`src/rtl/section_pkg.sv`:
```
// Shared types and elaboration helpers for the section scheduler.
package section_pkg;

  typedef enum logic [1:0] {
    StIdle   = 2'd0,
    StSync   = 2'd1,
    StActive = 2'd2
  } sched_state_e;

  // Size of one section along an axis (pixels per section row, or lines per section column).
  function automatic int unsigned sec_dim(input int unsigned res, input int unsigned num);
    return res / num;
  endfunction

  // Counter width for a given range; never narrower than one bit.
  function automatic int unsigned cnt_w(input int unsigned range);
    return (range > 1) ? $clog2(range) : 1;
  endfunction

  // True when the section count evenly splits the resolution.
  function automatic bit divides(input int unsigned res, input int unsigned num);
    return (num != 0) && ((res % num) == 0);
  endfunction

endpackage

```
`src/rtl/report_fifo.sv`:
```
// Two-entry valid/ready FIFO for section-complete reports; flags pushes it cannot accept.
module report_fifo #(
  parameter int unsigned Width = 4
) (
  input  logic             clk_i,
  input  logic             rst_i,
  input  logic             push_i,
  input  logic [Width-1:0] push_data_i,
  input  logic             pop_ready_i,
  output logic             valid_o,
  output logic [Width-1:0] data_o,
  output logic             drop_o
);

  logic [Width-1:0] mem_q [2];
  logic             wr_ptr_q;
  logic             rd_ptr_q;
  logic [1:0]       cnt_q;
  logic             empty;
  logic             full;
  logic             pop_en;
  logic             push_en;

  assign empty   = (cnt_q == 2'd0);
  assign full    = (cnt_q == 2'd2);
  assign pop_en  = !empty && pop_ready_i;
  // A pop in the same cycle frees the slot, so a full queue can still take the push.
  assign push_en = push_i && (!full || pop_en);
  assign drop_o  = push_i && !push_en;
  assign valid_o = !empty;
  assign data_o  = mem_q[rd_ptr_q];

  // Storage, pointers and occupancy update.
  always_ff @(posedge clk_i or posedge rst_i) begin
    if (rst_i) begin
      mem_q[0] <= '0;
      mem_q[1] <= '0;
      wr_ptr_q <= 1'b0;
      rd_ptr_q <= 1'b0;
      cnt_q    <= 2'd0;
    end else begin
      if (push_en) begin
        mem_q[wr_ptr_q] <= push_data_i;
        wr_ptr_q        <= ~wr_ptr_q;
      end
      if (pop_en) begin
        rd_ptr_q <= ~rd_ptr_q;
      end
      cnt_q <= cnt_q + {1'b0, push_en} - {1'b0, pop_en};
    end
  end

endmodule

```
`src/rtl/section_scheduler.sv`:
```
// Frame/section sequencer: tracks pixel position, drives the bank index of each active pixel,
// and queues a report whenever a section of the frame grid has been fully written.
module section_scheduler
  import section_pkg::*;
#(
  parameter int unsigned X_RESOLUTION   = 640,
  parameter int unsigned Y_RESOLUTION   = 480,
  parameter int unsigned X_NUM_SECTIONS = 4,
  parameter int unsigned Y_NUM_SECTIONS = 4,
  localparam int unsigned SEC_IDX_W     = cnt_w(X_NUM_SECTIONS * Y_NUM_SECTIONS)
) (
  input  logic                 clk_i,
  input  logic                 rst_i,
  input  logic                 enable_i,
  input  logic                 valid_i,
  input  logic                 ready_i,
  input  logic                 hsync_i,
  input  logic                 vsync_i,
  input  logic                 vde_i,
  output logic [SEC_IDX_W-1:0] sec_idx_o,
  output logic                 sec_en_o,
  output logic                 rpt_valid_o,
  input  logic                 rpt_ready_i,
  output logic [SEC_IDX_W-1:0] rpt_idx_o,
  output logic                 frame_done_o,
  output logic                 overflow_o,
  output logic                 sync_err_o
);

  localparam int unsigned SecW = sec_dim(X_RESOLUTION, X_NUM_SECTIONS);
  localparam int unsigned SecH = sec_dim(Y_RESOLUTION, Y_NUM_SECTIONS);
  localparam int unsigned XcW  = cnt_w(SecW);
  localparam int unsigned YcW  = cnt_w(SecH);
  localparam int unsigned XsW  = cnt_w(X_NUM_SECTIONS);
  localparam int unsigned YsW  = cnt_w(Y_NUM_SECTIONS);

  localparam logic [XcW-1:0] XCntLast = XcW'(SecW - 1);
  localparam logic [YcW-1:0] YCntLast = YcW'(SecH - 1);
  localparam logic [XsW-1:0] XSecLast = XsW'(X_NUM_SECTIONS - 1);
  localparam logic [YsW-1:0] YSecLast = YsW'(Y_NUM_SECTIONS - 1);

  if (!divides(X_RESOLUTION, X_NUM_SECTIONS)) begin : gen_x_div_chk
    $error("X_RESOLUTION must be a multiple of X_NUM_SECTIONS");
  end
  if (!divides(Y_RESOLUTION, Y_NUM_SECTIONS)) begin : gen_y_div_chk
    $error("Y_RESOLUTION must be a multiple of Y_NUM_SECTIONS");
  end

  sched_state_e   state_q, state_d;
  logic [XcW-1:0] x_cnt_q, x_cnt_d;
  logic [YcW-1:0] y_cnt_q, y_cnt_d;
  logic [XsW-1:0] x_sec_q, x_sec_d;
  logic [YsW-1:0] y_sec_q, y_sec_d;
  logic           frame_done_q, frame_done_d;
  logic           sync_err_q, sync_err_d;
  logic           overflow_q;

  logic                 beat;
  logic                 act_beat;
  logic                 sec_done;
  logic                 frame_last;
  logic                 push;
  logic                 drop;
  logic                 clr_all;
  logic                 sec_en;
  logic [SEC_IDX_W-1:0] sec_idx;

  assign beat     = valid_i && ready_i;
  assign act_beat = beat && vde_i;
  // Section finishes on its bottom-right pixel; the frame on the bottom-right section's.
  assign sec_done   = (x_cnt_q == XCntLast) && (y_cnt_q == YCntLast);
  assign frame_last = sec_done && (x_sec_q == XSecLast) && (y_sec_q == YSecLast);
  assign sec_idx    = SEC_IDX_W'(y_sec_q) * SEC_IDX_W'(X_NUM_SECTIONS) + SEC_IDX_W'(x_sec_q);

  // Next-state, position counters, report push and flag updates.
  always_comb begin
    state_d      = state_q;
    x_cnt_d      = x_cnt_q;
    y_cnt_d      = y_cnt_q;
    x_sec_d      = x_sec_q;
    y_sec_d      = y_sec_q;
    frame_done_d = 1'b0;
    sync_err_d   = sync_err_q;
    push         = 1'b0;
    clr_all      = 1'b0;
    sec_en       = (state_q == StActive) && act_beat;

    if (!enable_i) begin
      state_d = StIdle;
      clr_all = 1'b1;
    end else begin
      unique case (state_q)
        StIdle: begin
          state_d = StSync;
        end
        StSync: begin
          clr_all = 1'b1;
          if (beat && vsync_i) begin
            state_d = StActive;
          end
        end
        StActive: begin
          if (act_beat && frame_last) begin
            push         = 1'b1;
            frame_done_d = 1'b1;
            clr_all      = 1'b1;
            state_d      = StSync;
          end else if (beat && vsync_i) begin
            // Early vsync: the consumer sees a short frame; restart counting from the top.
            sync_err_d = 1'b1;
            clr_all    = 1'b1;
          end else if (beat && hsync_i) begin
            x_cnt_d = '0;
            x_sec_d = '0;
          end else if (act_beat) begin
            push = sec_done;
            if (x_cnt_q == XCntLast) begin
              x_cnt_d = '0;
              if (x_sec_q == XSecLast) begin
                x_sec_d = '0;
                if (y_cnt_q == YCntLast) begin
                  y_cnt_d = '0;
                  y_sec_d = (y_sec_q == YSecLast) ? '0 : y_sec_q + YsW'(1);
                end else begin
                  y_cnt_d = y_cnt_q + YcW'(1);
                end
              end else begin
                x_sec_d = x_sec_q + XsW'(1);
              end
            end else begin
              x_cnt_d = x_cnt_q + XcW'(1);
            end
          end
        end
        default: begin
          state_d = StIdle;
          clr_all = 1'b1;
        end
      endcase
    end

    if (clr_all) begin
      x_cnt_d = '0;
      y_cnt_d = '0;
      x_sec_d = '0;
      y_sec_d = '0;
    end
  end

  // State, counters and sticky flags.
  always_ff @(posedge clk_i or posedge rst_i) begin
    if (rst_i) begin
      state_q      <= StIdle;
      x_cnt_q      <= '0;
      y_cnt_q      <= '0;
      x_sec_q      <= '0;
      y_sec_q      <= '0;
      frame_done_q <= 1'b0;
      sync_err_q   <= 1'b0;
      overflow_q   <= 1'b0;
    end else begin
      state_q      <= state_d;
      x_cnt_q      <= x_cnt_d;
      y_cnt_q      <= y_cnt_d;
      x_sec_q      <= x_sec_d;
      y_sec_q      <= y_sec_d;
      frame_done_q <= frame_done_d;
      sync_err_q   <= sync_err_d;
      overflow_q   <= overflow_q | drop;
    end
  end

  report_fifo #(
    .Width (SEC_IDX_W)
  ) u_report_fifo (
    .clk_i       (clk_i),
    .rst_i       (rst_i),
    .push_i      (push),
    .push_data_i (sec_idx),
    .pop_ready_i (rpt_ready_i),
    .valid_o     (rpt_valid_o),
    .data_o      (rpt_idx_o),
    .drop_o      (drop)
  );

  assign sec_idx_o    = sec_idx;
  assign sec_en_o     = sec_en;
  assign frame_done_o = frame_done_q;
  assign overflow_o   = overflow_q;
  assign sync_err_o   = sync_err_q;

endmodule

```
`config.mk`:
```
export PLATFORM = asap7
export DESIGN_NAME = section_scheduler
export DESIGN_NICKNAME = d
export VERILOG_FILES = /design/src/rtl/section_pkg.sv /design/src/rtl/report_fifo.sv /design/src/rtl/section_scheduler.sv
export SDC_FILE = /design/constraint.sdc
export NUM_CORES = 1
export LEC_CHECK = 0
export BUFFER_PORTS_ARGS = -buffer_cell BUFx2_ASAP7_75t_R
export CORE_ASPECT_RATIO = 0.9
export CORE_MARGIN = 1.2
export CORE_UTILIZATION = 25
export CORNER = BC
export CTS_CLUSTER_DIAMETER = 30
export CTS_CLUSTER_SIZE = 10
export DETAILED_ROUTE_END_ITERATION = 16
export PLACE_DENSITY = 0.41
export REMOVE_ABC_BUFFERS = 1
export SYNTH_ARGS = -nofsm -noshare
export SYNTH_HDL_FRONTEND = slang
export SYNTH_SLANG_ARGS = --single-unit
```
`constraint.sdc`:
```
# times in ps, capacitances in fF
create_clock -name clk_i -period 310 [get_ports clk_i]
set_input_delay 15.5 -clock clk_i [delete_from_list [all_inputs] [get_ports clk_i]]
set_output_delay 15.5 -clock clk_i [all_outputs]
set_load 10 [all_outputs]
```
==> impl_metrics.toml, run 1 <==
[sta]
drv_slew = 0
finalClockSkew_ps = 2.41
finalCritPeriodShare = 0.888
layout_min_cycle_time_ps = 275
maxSlewHeadroom = 0.719
setup_viol = 0
worst_pin_slew_ps = 90.0
tns_ps = 0
final_hold_viol_count = 0
grt_setup_unrepaired = "false"
fmax_mhz = 3630

[routing]
drt.antenna.violating_nets = 0
dr_wl_m3_um = 271
wl_m2_um = 298
avgViaCountPerCell = 6.13
vias = 2269
wl_per_cell_um = 1.67
first_pass_iters = 3
wirelength_um = 617
wl_m4_um = 29
drt-initial-drc-count = 33
drc = 0

[clocking]
clock_latency_ps = 42
root_buffer = "BUFx4"
h-tree-depth = 2
cts_inserted_buffers = 5
cts_tree = "built"
clk_pin_slew_ps = 17
clock_sinks = 36
max-clock-path-buffers = 2

[final_layout]
nets = 300
drive_gt1_frac = 0.301
nFillCells = 617
n_antenna_cell = 0
final_cell_mix = "DFFASRHQNx1, TIEHIx1, INVx1"
fin_area_um2 = 38.0
area_delta_synth_final_pct = 18.9

[synthesis]
ys_seq_area_frac = 0.427
netlist_instances = 229
yosysWarnings = 1
avgSynthCellArea_um2 = 0.140
ys_async_sr_fraction = 1.00
synth_seq_cells = 36
syn-cell-area_um2 = 32.0
synth_cell_types = 31
synth_flop_cell = "DFFASRHQNx1"

[floorplan]
io_pins = 22
die_h_um = 13.1
core_area_um2 = 125
die_w_um = 14.3
start_util = 0.257
die_area_um2 = 188
row_count = 39

[grt]
grt_max_degree = 37
grt_pass1_wl_um = 1020
grt_pass1_vias = 2037
track_usage = 0.0410
overflow = 0

[power_and_ir_drop]
vdd_drop_max_mv = 1.93
power_leakage_nw = 18.4
p_per_area_nw_per_um2 = 8410

[run]
maxCapViolCount = 0

[worst_hold_path]
worstHoldStart = "rpt_ready_i"
min_path_cells = 4
hold_end = "overflow_o$_DFF_PP0_"
hold_path_class = "in -> reg"

[critical_path]
timing.reg2reg.setup_slack_ps = 35
reg2reg_depth = 6
r2r-end = "u_report_fifo.mem_q[1]$_DFFE_PP0P_"
crit_path_end_kind = "flop"
crit_top_cell = "OR5x1"
crit_required_ps = 339
crit_path_top_delay_cell = "OR5x1"
arrival_ps = 304
r2r-start = "x_cnt_q[0]$_DFFE_PP0P_"
crit_chain = "OR5x1, OR5x1, OR5x1, BUFx3, NOR2x1, OA21x2"
crit_path_max_incr_delay_ps = 59
startpoint_type = "flop"
critPathKind = "reg -> reg"
cp_max_fo = 14

[run_status]
status = "finished, final reports clean"

[placed_design]
io_buffers = 21
place_area_um2 = 36.8
gp_congestion = 0.501
hpwlAfterDp_um = 456
==> layer usage <==
layer,track usage,vias up,part of all wire
M4,0.0139,15,0.047
M7,0,-,0
M5,0.0132,0,0.028
M1,-,897,-
M2,0.103,1291,0.48
M3,0.0713,66,0.44
M6,0,0,0
==> sequential cells by signal, indices dropped and copies added (netlist names) <==
register                cells
u_report_fifo.wr_ptr_q      1
state_q                     2
x_sec_q                     2
overflow_o                  1
u_report_fifo.cnt_q         2
u_report_fifo.mem_q         8
frame_done_o                1
y_sec_q                     2
x_cnt_q                     8
sync_err_o                  1
y_cnt_q                     7
u_report_fifo.rd_ptr_q      1
==> where the power goes <==
group / internal [mW] / total, mW / switching [mW]
clock network: 0.0661 / 0.127 / 0.0608
logic: 0.0239 / 0.0711 / 0.0473
registers: 0.114 / 0.122 / 0.00736
==> cells in the mapped netlist (6+ instances only) <==
library cell | instances | area share
AND2x2 | 10 | 0.027
AND3x1 | 10 | 0.027
AND4x1 | 7 | 0.022
AO21x1 | 10 | 0.027
AOI21x1 | 6 | 0.022
DFFASRHQNx1 | 36 | 0.43
INVx1 | 29 | 0.040
NAND2x1 | 14 | 0.038
NOR2x1 | 6 | 0.016
OA211x2 | 8 | 0.029
OA21x2 | 19 | 0.061
OAI21x1 | 9 | 0.033
OR2x2 | 8 | 0.022
OR3x1 | 15 | 0.041
OR4x1 | 7 | 0.022
==> per-stage QoR <==
stage	total power [mW]	std cells	util	hold WS [ps]	worst slack, ps
global route	0.333	370	0.305	5.19	23.9
global placement	0.196	358	0.296	31.4	39.1
CTS	0.324	370	0.305	4.90	34.6
finish	0.320	370	0.305	5.91	34.8
detailed placement	0.196	358	0.296	31.1	36.0
floorplan	0.180	257	-	14.3	38.4
==> logic make-up (layout without fill, tap and decap cells) <==
logic type	count (synthesis)	in the layout	synth area share
AO/OA/AOI/OAI	62	62	0.224
XOR/XNOR	4	4	0.0201
buffers and inverters	37	65	0.0620
flip-flops	36	36	0.427
other	1	36	0.00137
AND/OR/NAND/NOR	89	89	0.266
==> repair_timing <==
action | in CTS | in global routing
hold endpoints to repair | 6 | 0
setup buffers | 0 | 0
hold buffers | 4 | 0
resized for setup | 0 | 0
==> worst max path at each step <==
stage	cells past startpoint	slack (ps)	to	start
CTS	6	35	u_report_fifo.mem_q[1]$_DFFE_PP0P_	x_cnt_q[0]$_DFFE_PP0P_
detailed placement	6	36	u_report_fifo.mem_q[1]$_DFFE_PP0P_	x_cnt_q[0]$_DFFE_PP0P_
finish	6	35	u_report_fifo.mem_q[1]$_DFFE_PP0P_	x_cnt_q[0]$_DFFE_PP0P_
global placement	6	39	u_report_fifo.mem_q[2]$_DFFE_PP0P_	x_cnt_q[0]$_DFFE_PP0P_
floorplan	5	38	u_report_fifo.mem_q[0]$_DFFE_PP0P_	x_cnt_q[0]$_DFFE_PP0P_
global route	6	24	u_report_fifo.mem_q[2]$_DFFE_PP0P_	x_cnt_q[0]$_DFFE_PP0P_
==> layout make-up <==
class / instances / area [um^2] / area share
tie cells: 36 / 1.57 / 0.0414
multi-input cells: 155 / 16.3 / 0.429
clock buffers: 7 / 0.816 / 0.0215
well taps: 78 / 2.27 / 0.0599
repair buffers: 27 / 2.00 / 0.0526
clock inverters: 1 / 0.0729 / 0.00192
flip-flops and latches: 36 / 13.6 / 0.359
inverters: 30 / 1.33 / 0.0349
==> worst max-delay path, delay by kind of cell (launching register included) <==
family	cells	cell delay, ps
AO/OA/AOI/OAI	1	19
buffers and inverters	1	23
flip-flops	1	56
AND/OR/NAND/NOR	4	160
(Power assumes the default switching activity.)
==> run 2: changes to the inputs <==
Settings changed: BUFFER_PORTS_ARGS -buffer_cell BUFx2_ASAP7_75t_R to -buffer_cell BUFx3_ASAP7_75t_R, SLEW_MARGIN set to 20.
==> impl_metrics.toml, run 2 (synthesis gave the netlist of run 1 again) <==
[sta]
grt_setup_unrepaired = "false"
fmax_mhz = 3650
layout_min_cycle_time_ps = 274
drv_slew = 0
finalCritPeriodShare = 0.883
finalClockSkew_ps = 2.86
tns_ps = 0
maxSlewHeadroom = 0.722
worst_pin_slew_ps = 88.8
final_hold_viol_count = 0
worst_slack_ps = 36.2
setup_viol = 0

[final_layout]
fin_area_um2 = 38.3
drive_gt1_frac = 0.301
top_regs = "u_report_fifo.mem_q: 8 flops, x_cnt_q: 8 flops, y_cnt_q: 7 flops"
final_cell_mix = "DFFASRHQNx1, TIEHIx1, INVx1"
nets = 300
nFillCells = 615
area_delta_synth_final_pct = 19.9
n_antenna_cell = 0

[critical_path]
crit_top_cell = "OR5x1"
r2r-end = "u_report_fifo.mem_q[0]$_DFFE_PP0P_"
crit_path_max_incr_delay_ps = 59
reg2reg_depth = 6
critPathKind = "reg -> reg"
crit_path_top_delay_cell = "OR5x1"
r2r-start = "x_cnt_q[0]$_DFFE_PP0P_"
crit_path_end_kind = "flop"
crit_required_ps = 340
startpoint_type = "flop"
cp_max_fo = 14
arrival_ps = 303
timing.reg2reg.setup_slack_ps = 36
crit_chain = "OR5x1, OR5x1, OR5x1, BUFx3, NOR2x1, OA21x2"

[power_and_ir_drop]
vdd_drop_max_mv = 1.95
p_seq_frac = 0.374
power_leakage_nw = 19.0
switchingPower_mw = 0.120
netSwitchingFraction = 0.369
power_frac_clock = 0.397
power_frac_comb = 0.228
p_int_mw = 0.205
p_per_area_nw_per_um2 = 8480

[grt]
track_usage = 0.0411
grt_max_degree = 37
grt_pass1_vias = 2024
overflow = 0
grt_pass1_wl_um = 1000

[floorplan]
die_area_um2 = 188
die_h_um = 13.1
io_pins = 22
row_count = 39
start_util = 0.257
core_area_um2 = 125
die_w_um = 14.3

[routing]
wl_per_cell_um = 1.67
vias = 2262
wirelength_um = 619
drt-initial-drc-count = 61
top_layer_used = "M5"
drt.antenna.violating_nets = 0
dr_wl_m3_um = 273
avgViaCountPerCell = 6.11
drc = 0
first_pass_iters = 4
wl_m2_um = 300
wl_m4_um = 27

[clocking]
clock_latency_ps = 42
cts_tree = "built"
root_buffer = "BUFx4"
cts_resized = 0
cts_inserted_buffers = 5
h-tree-depth = 2
clk_pin_slew_ps = 17
postCtsSetupRepairBufs = 0
postCtsHoldBufs = 4
clock_sinks = 36
max-clock-path-buffers = 2

[worst_hold_path]
min_path_cells = 3
worstHoldStart = "valid_i"
hold_path_class = "in -> reg"
hold_end = "sync_err_o$_DFFE_PP0P_"

[placed_design]
io_buffers = 21
post-place-ws_ps = 37.1
gp_congestion = 0.502
hpwlAfterDp_um = 455
place_area_um2 = 37.1

[run]
maxCapViolCount = 0

[run_status]
status = "finished, final reports clean"
-- run 2: changes by cell type in the layout (fill, tap and decap cells not counted) --
cell   change
BUFx3     +21
INVx4      +1
BUFx2     -22
-- run 2: layout make-up --
class,instances,area (um^2),area share
Sequential cell,36,13.6,0.356
Inverter,30,1.33,0.0346
Multi-Input combinational cell,155,16.3,0.425
Tie cell,36,1.57,0.0411
Tap cell,78,2.27,0.0594
Clock buffer,6,0.744,0.0194
Clock inverter,2,0.160,0.00419
Timing Repair Buffer,27,2.30,0.0601
-- run 2: metrics by stage --
step / hold slack (ps) / power [mW] / utilization / instances
floorplan: 14.3 / 0.180 / - / 257
global placement: 29.1 / 0.199 / 0.298 / 358
detailed placement: 29.1 / 0.199 / 0.298 / 358
CTS: 1.55 / 0.331 / 0.308 / 370
global route: 2.52 / 0.339 / 0.308 / 370
finish: 3.02 / 0.325 / 0.308 / 370
-- run 2: worst max-delay path by stage --
stage	startpoint	cells past startpoint	to	slack, ps
floorplan	x_cnt_q[0]$_DFFE_PP0P_	5	u_report_fifo.mem_q[0]$_DFFE_PP0P_	38
global placement	x_cnt_q[0]$_DFFE_PP0P_	6	u_report_fifo.mem_q[2]$_DFFE_PP0P_	39
detailed placement	x_cnt_q[0]$_DFFE_PP0P_	6	u_report_fifo.mem_q[3]$_DFFE_PP0P_	37
CTS	x_cnt_q[0]$_DFFE_PP0P_	6	u_report_fifo.mem_q[0]$_DFFE_PP0P_	35
global route	x_cnt_q[0]$_DFFE_PP0P_	6	u_report_fifo.mem_q[0]$_DFFE_PP0P_	26
finish	x_cnt_q[0]$_DFFE_PP0P_	6	u_report_fifo.mem_q[0]$_DFFE_PP0P_	36
-- run 2: per-layer routing --
layer / vias to the layer above / global-route usage
M7: - / 0
M6: 0 / 0
M5: 0 / 0.0145
M4: 16 / 0.0135
M3: 65 / 0.0708
M2: 1284 / 0.103
M1: 897 / -
-- run 2: worst max-delay path, delay by kind of cell, from the launching register on --
kind                   cells  cell delay, ps
flip-flops                 1              56
AO/OA/AOI/OAI              1              19
buffers and inverters      1              23
AND/OR/NAND/NOR            4             160
-- run 2: power by group through the flow --
stage	Combinational (mW)	Sequential, mW	Clock (mW)
floorplan	0.0556	0.124	0
global placement	0.0738	0.125	0
detailed placement	0.0737	0.125	0
CTS	0.0749	0.122	0.134
global route	0.0776	0.122	0.139
finish	0.0742	0.122	0.129
==> run 3: changes to the inputs <==
Settings changed: RECOVER_POWER set to 100.
==> impl_metrics.toml, run 3 (synthesis gave the netlist of run 1 again) <==
[run_status]
status = "finished, final reports clean"

[sta]
tns_ps = 0
whs_ps = 3.02
layout_min_cycle_time_ps = 282
finalCritPeriodShare = 0.909
setup_viol = 0
final_hold_viol_count = 0
drv_slew = 0
grt_setup_unrepaired = "false"
worst_pin_slew_ps = 124
finalClockSkew_ps = 2.86
maxSlewHeadroom = 0.614
fmax_mhz = 3550

[routing]
first_pass_iters = 4
vias = 2260
avgViaCountPerCell = 6.11
drc = 0
wirelength_um = 619
wl_per_cell_um = 1.67
drt.antenna.violating_nets = 0
drt-initial-drc-count = 61

[clocking]
h-tree-depth = 2
max-clock-path-buffers = 2
cts_inserted_buffers = 5
cts_tree = "built"
clk_pin_slew_ps = 17
root_buffer = "BUFx4"
clock_latency_ps = 42
clock_sinks = 36

[critical_path]
cp_max_fo = 14
r2r-start = "x_cnt_q[0]$_DFFE_PP0P_"
crit_top_cell = "OR5x1"
critPathKind = "reg -> reg"
arrival_ps = 311
crit_path_max_incr_delay_ps = 59
crit_required_ps = 340
startpoint_type = "flop"
crit_path_top_delay_cell = "OR5x1"
reg2reg_depth = 6
crit_chain = "OR5x1, OR5x1, OR5x1, BUFx2, NOR2x1, OA21x2"
crit_path_end_kind = "flop"
timing.reg2reg.setup_slack_ps = 28
r2r-end = "u_report_fifo.mem_q[0]$_DFFE_PP0P_"

[placed_design]
hpwlAfterDp_um = 455
io_buffers = 21
gp_congestion = 0.502

[floorplan]
core_area_um2 = 125
die_w_um = 14.3
die_area_um2 = 188
io_pins = 22
start_util = 0.257
die_h_um = 13.1
row_count = 39

[worst_hold_path]
hold_end = "sync_err_o$_DFFE_PP0P_"
min_path_cells = 3
worstHoldStart = "valid_i"
hold_path_class = "in -> reg"

[final_layout]
nFillCells = 617
final_cell_mix = "DFFASRHQNx1, TIEHIx1, INVx1"
top_regs = "u_report_fifo.mem_q: 8 flops, x_cnt_q: 8 flops, y_cnt_q: 7 flops"
n_antenna_cell = 0
nets = 300
area_delta_synth_final_pct = 19.2
drive_gt1_frac = 0.298

[grt]
grt_pass1_vias = 2024
grt_max_degree = 37
track_usage = 0.0411
overflow = 0
grt_pass1_wl_um = 1000

[power_and_ir_drop]
power_mw = 0.322
power_leakage_nw = 18.5
p_per_area_nw_per_um2 = 8470
vdd_drop_max_mv = 1.94

[run]
maxCapViolCount = 0
## run 3: metrics by stage
| stage | instance area, um^2 | std cells | setup slack [ps] | util |
|---|---|---|---|---|
| floorplan | 32.8 | 257 | 38.4 | - |
| finish | 38.1 | 370 | 28.3 | 0.306 |
| detailed placement | 37.1 | 358 | 37.1 | 0.298 |
| CTS | 38.3 | 370 | 35.4 | 0.308 |
| global route | 38.1 | 370 | 17.1 | 0.306 |
| global placement | 37.1 | 358 | 38.9 | 0.298 |
## run 3: cell type report
type	instances	area, um^2	share of cell area
Clock buffer	6	0.744	0.0195
Sequential cell	36	13.6	0.358
Timing Repair Buffer	27	2.08	0.0547
Tie cell	36	1.57	0.0413
Clock inverter	2	0.160	0.00421
Inverter	30	1.31	0.0345
Tap cell	78	2.27	0.0597
Multi-Input combinational cell	155	16.3	0.428
## run 3: worst max path at each step
| stage | startpoint | endpoint | slack, ps |
|---|---|---|---|
| 2_1_floorplan | x_cnt_q[0]$_DFFE_PP0P_ | u_report_fifo.mem_q[0]$_DFFE_PP0P_ | 38 |
| 3_3_place_gp | x_cnt_q[0]$_DFFE_PP0P_ | u_report_fifo.mem_q[2]$_DFFE_PP0P_ | 39 |
| 3_5_place_dp | x_cnt_q[0]$_DFFE_PP0P_ | u_report_fifo.mem_q[3]$_DFFE_PP0P_ | 37 |
| 4_1_cts | x_cnt_q[0]$_DFFE_PP0P_ | u_report_fifo.mem_q[0]$_DFFE_PP0P_ | 35 |
| 5_1_grt | x_cnt_q[0]$_DFFE_PP0P_ | u_report_fifo.mem_q[0]$_DFFE_PP0P_ | 17 |
| 6_report | x_cnt_q[0]$_DFFE_PP0P_ | u_report_fifo.mem_q[0]$_DFFE_PP0P_ | 28 |
## run 3: metal layers
layer	GRT usage	vias up	routed length, um
M7	0	-	0
M6	0	0	0
M5	0.0145	0	17
M4	0.0135	16	26
M3	0.0708	65	273
M2	0.103	1282	302
M1	-	897	-
## run 3: what timing repair did
item,4_1_cts,5_1_grt
setup buffers,0,0
hold buffers,4,0
resized for setup,0,0
hold endpoints to repair,12,0
## run 3: critical path: cells and delay by family, from the launching register on
family | cells | cell delay [ps]
AOI/OAI and AO/OA | 1 | 19
buffers and inverters | 1 | 28
DFF | 1 | 56
and+or+nand+nor | 4 | 162
## run 3: power breakdown
group | internal [mW] | switching [mW] | total (mW)
Sequential | 0.114 | 0.00719 | 0.122
Combinational | 0.0247 | 0.0471 | 0.0718
Clock | 0.0640 | 0.0652 | 0.129
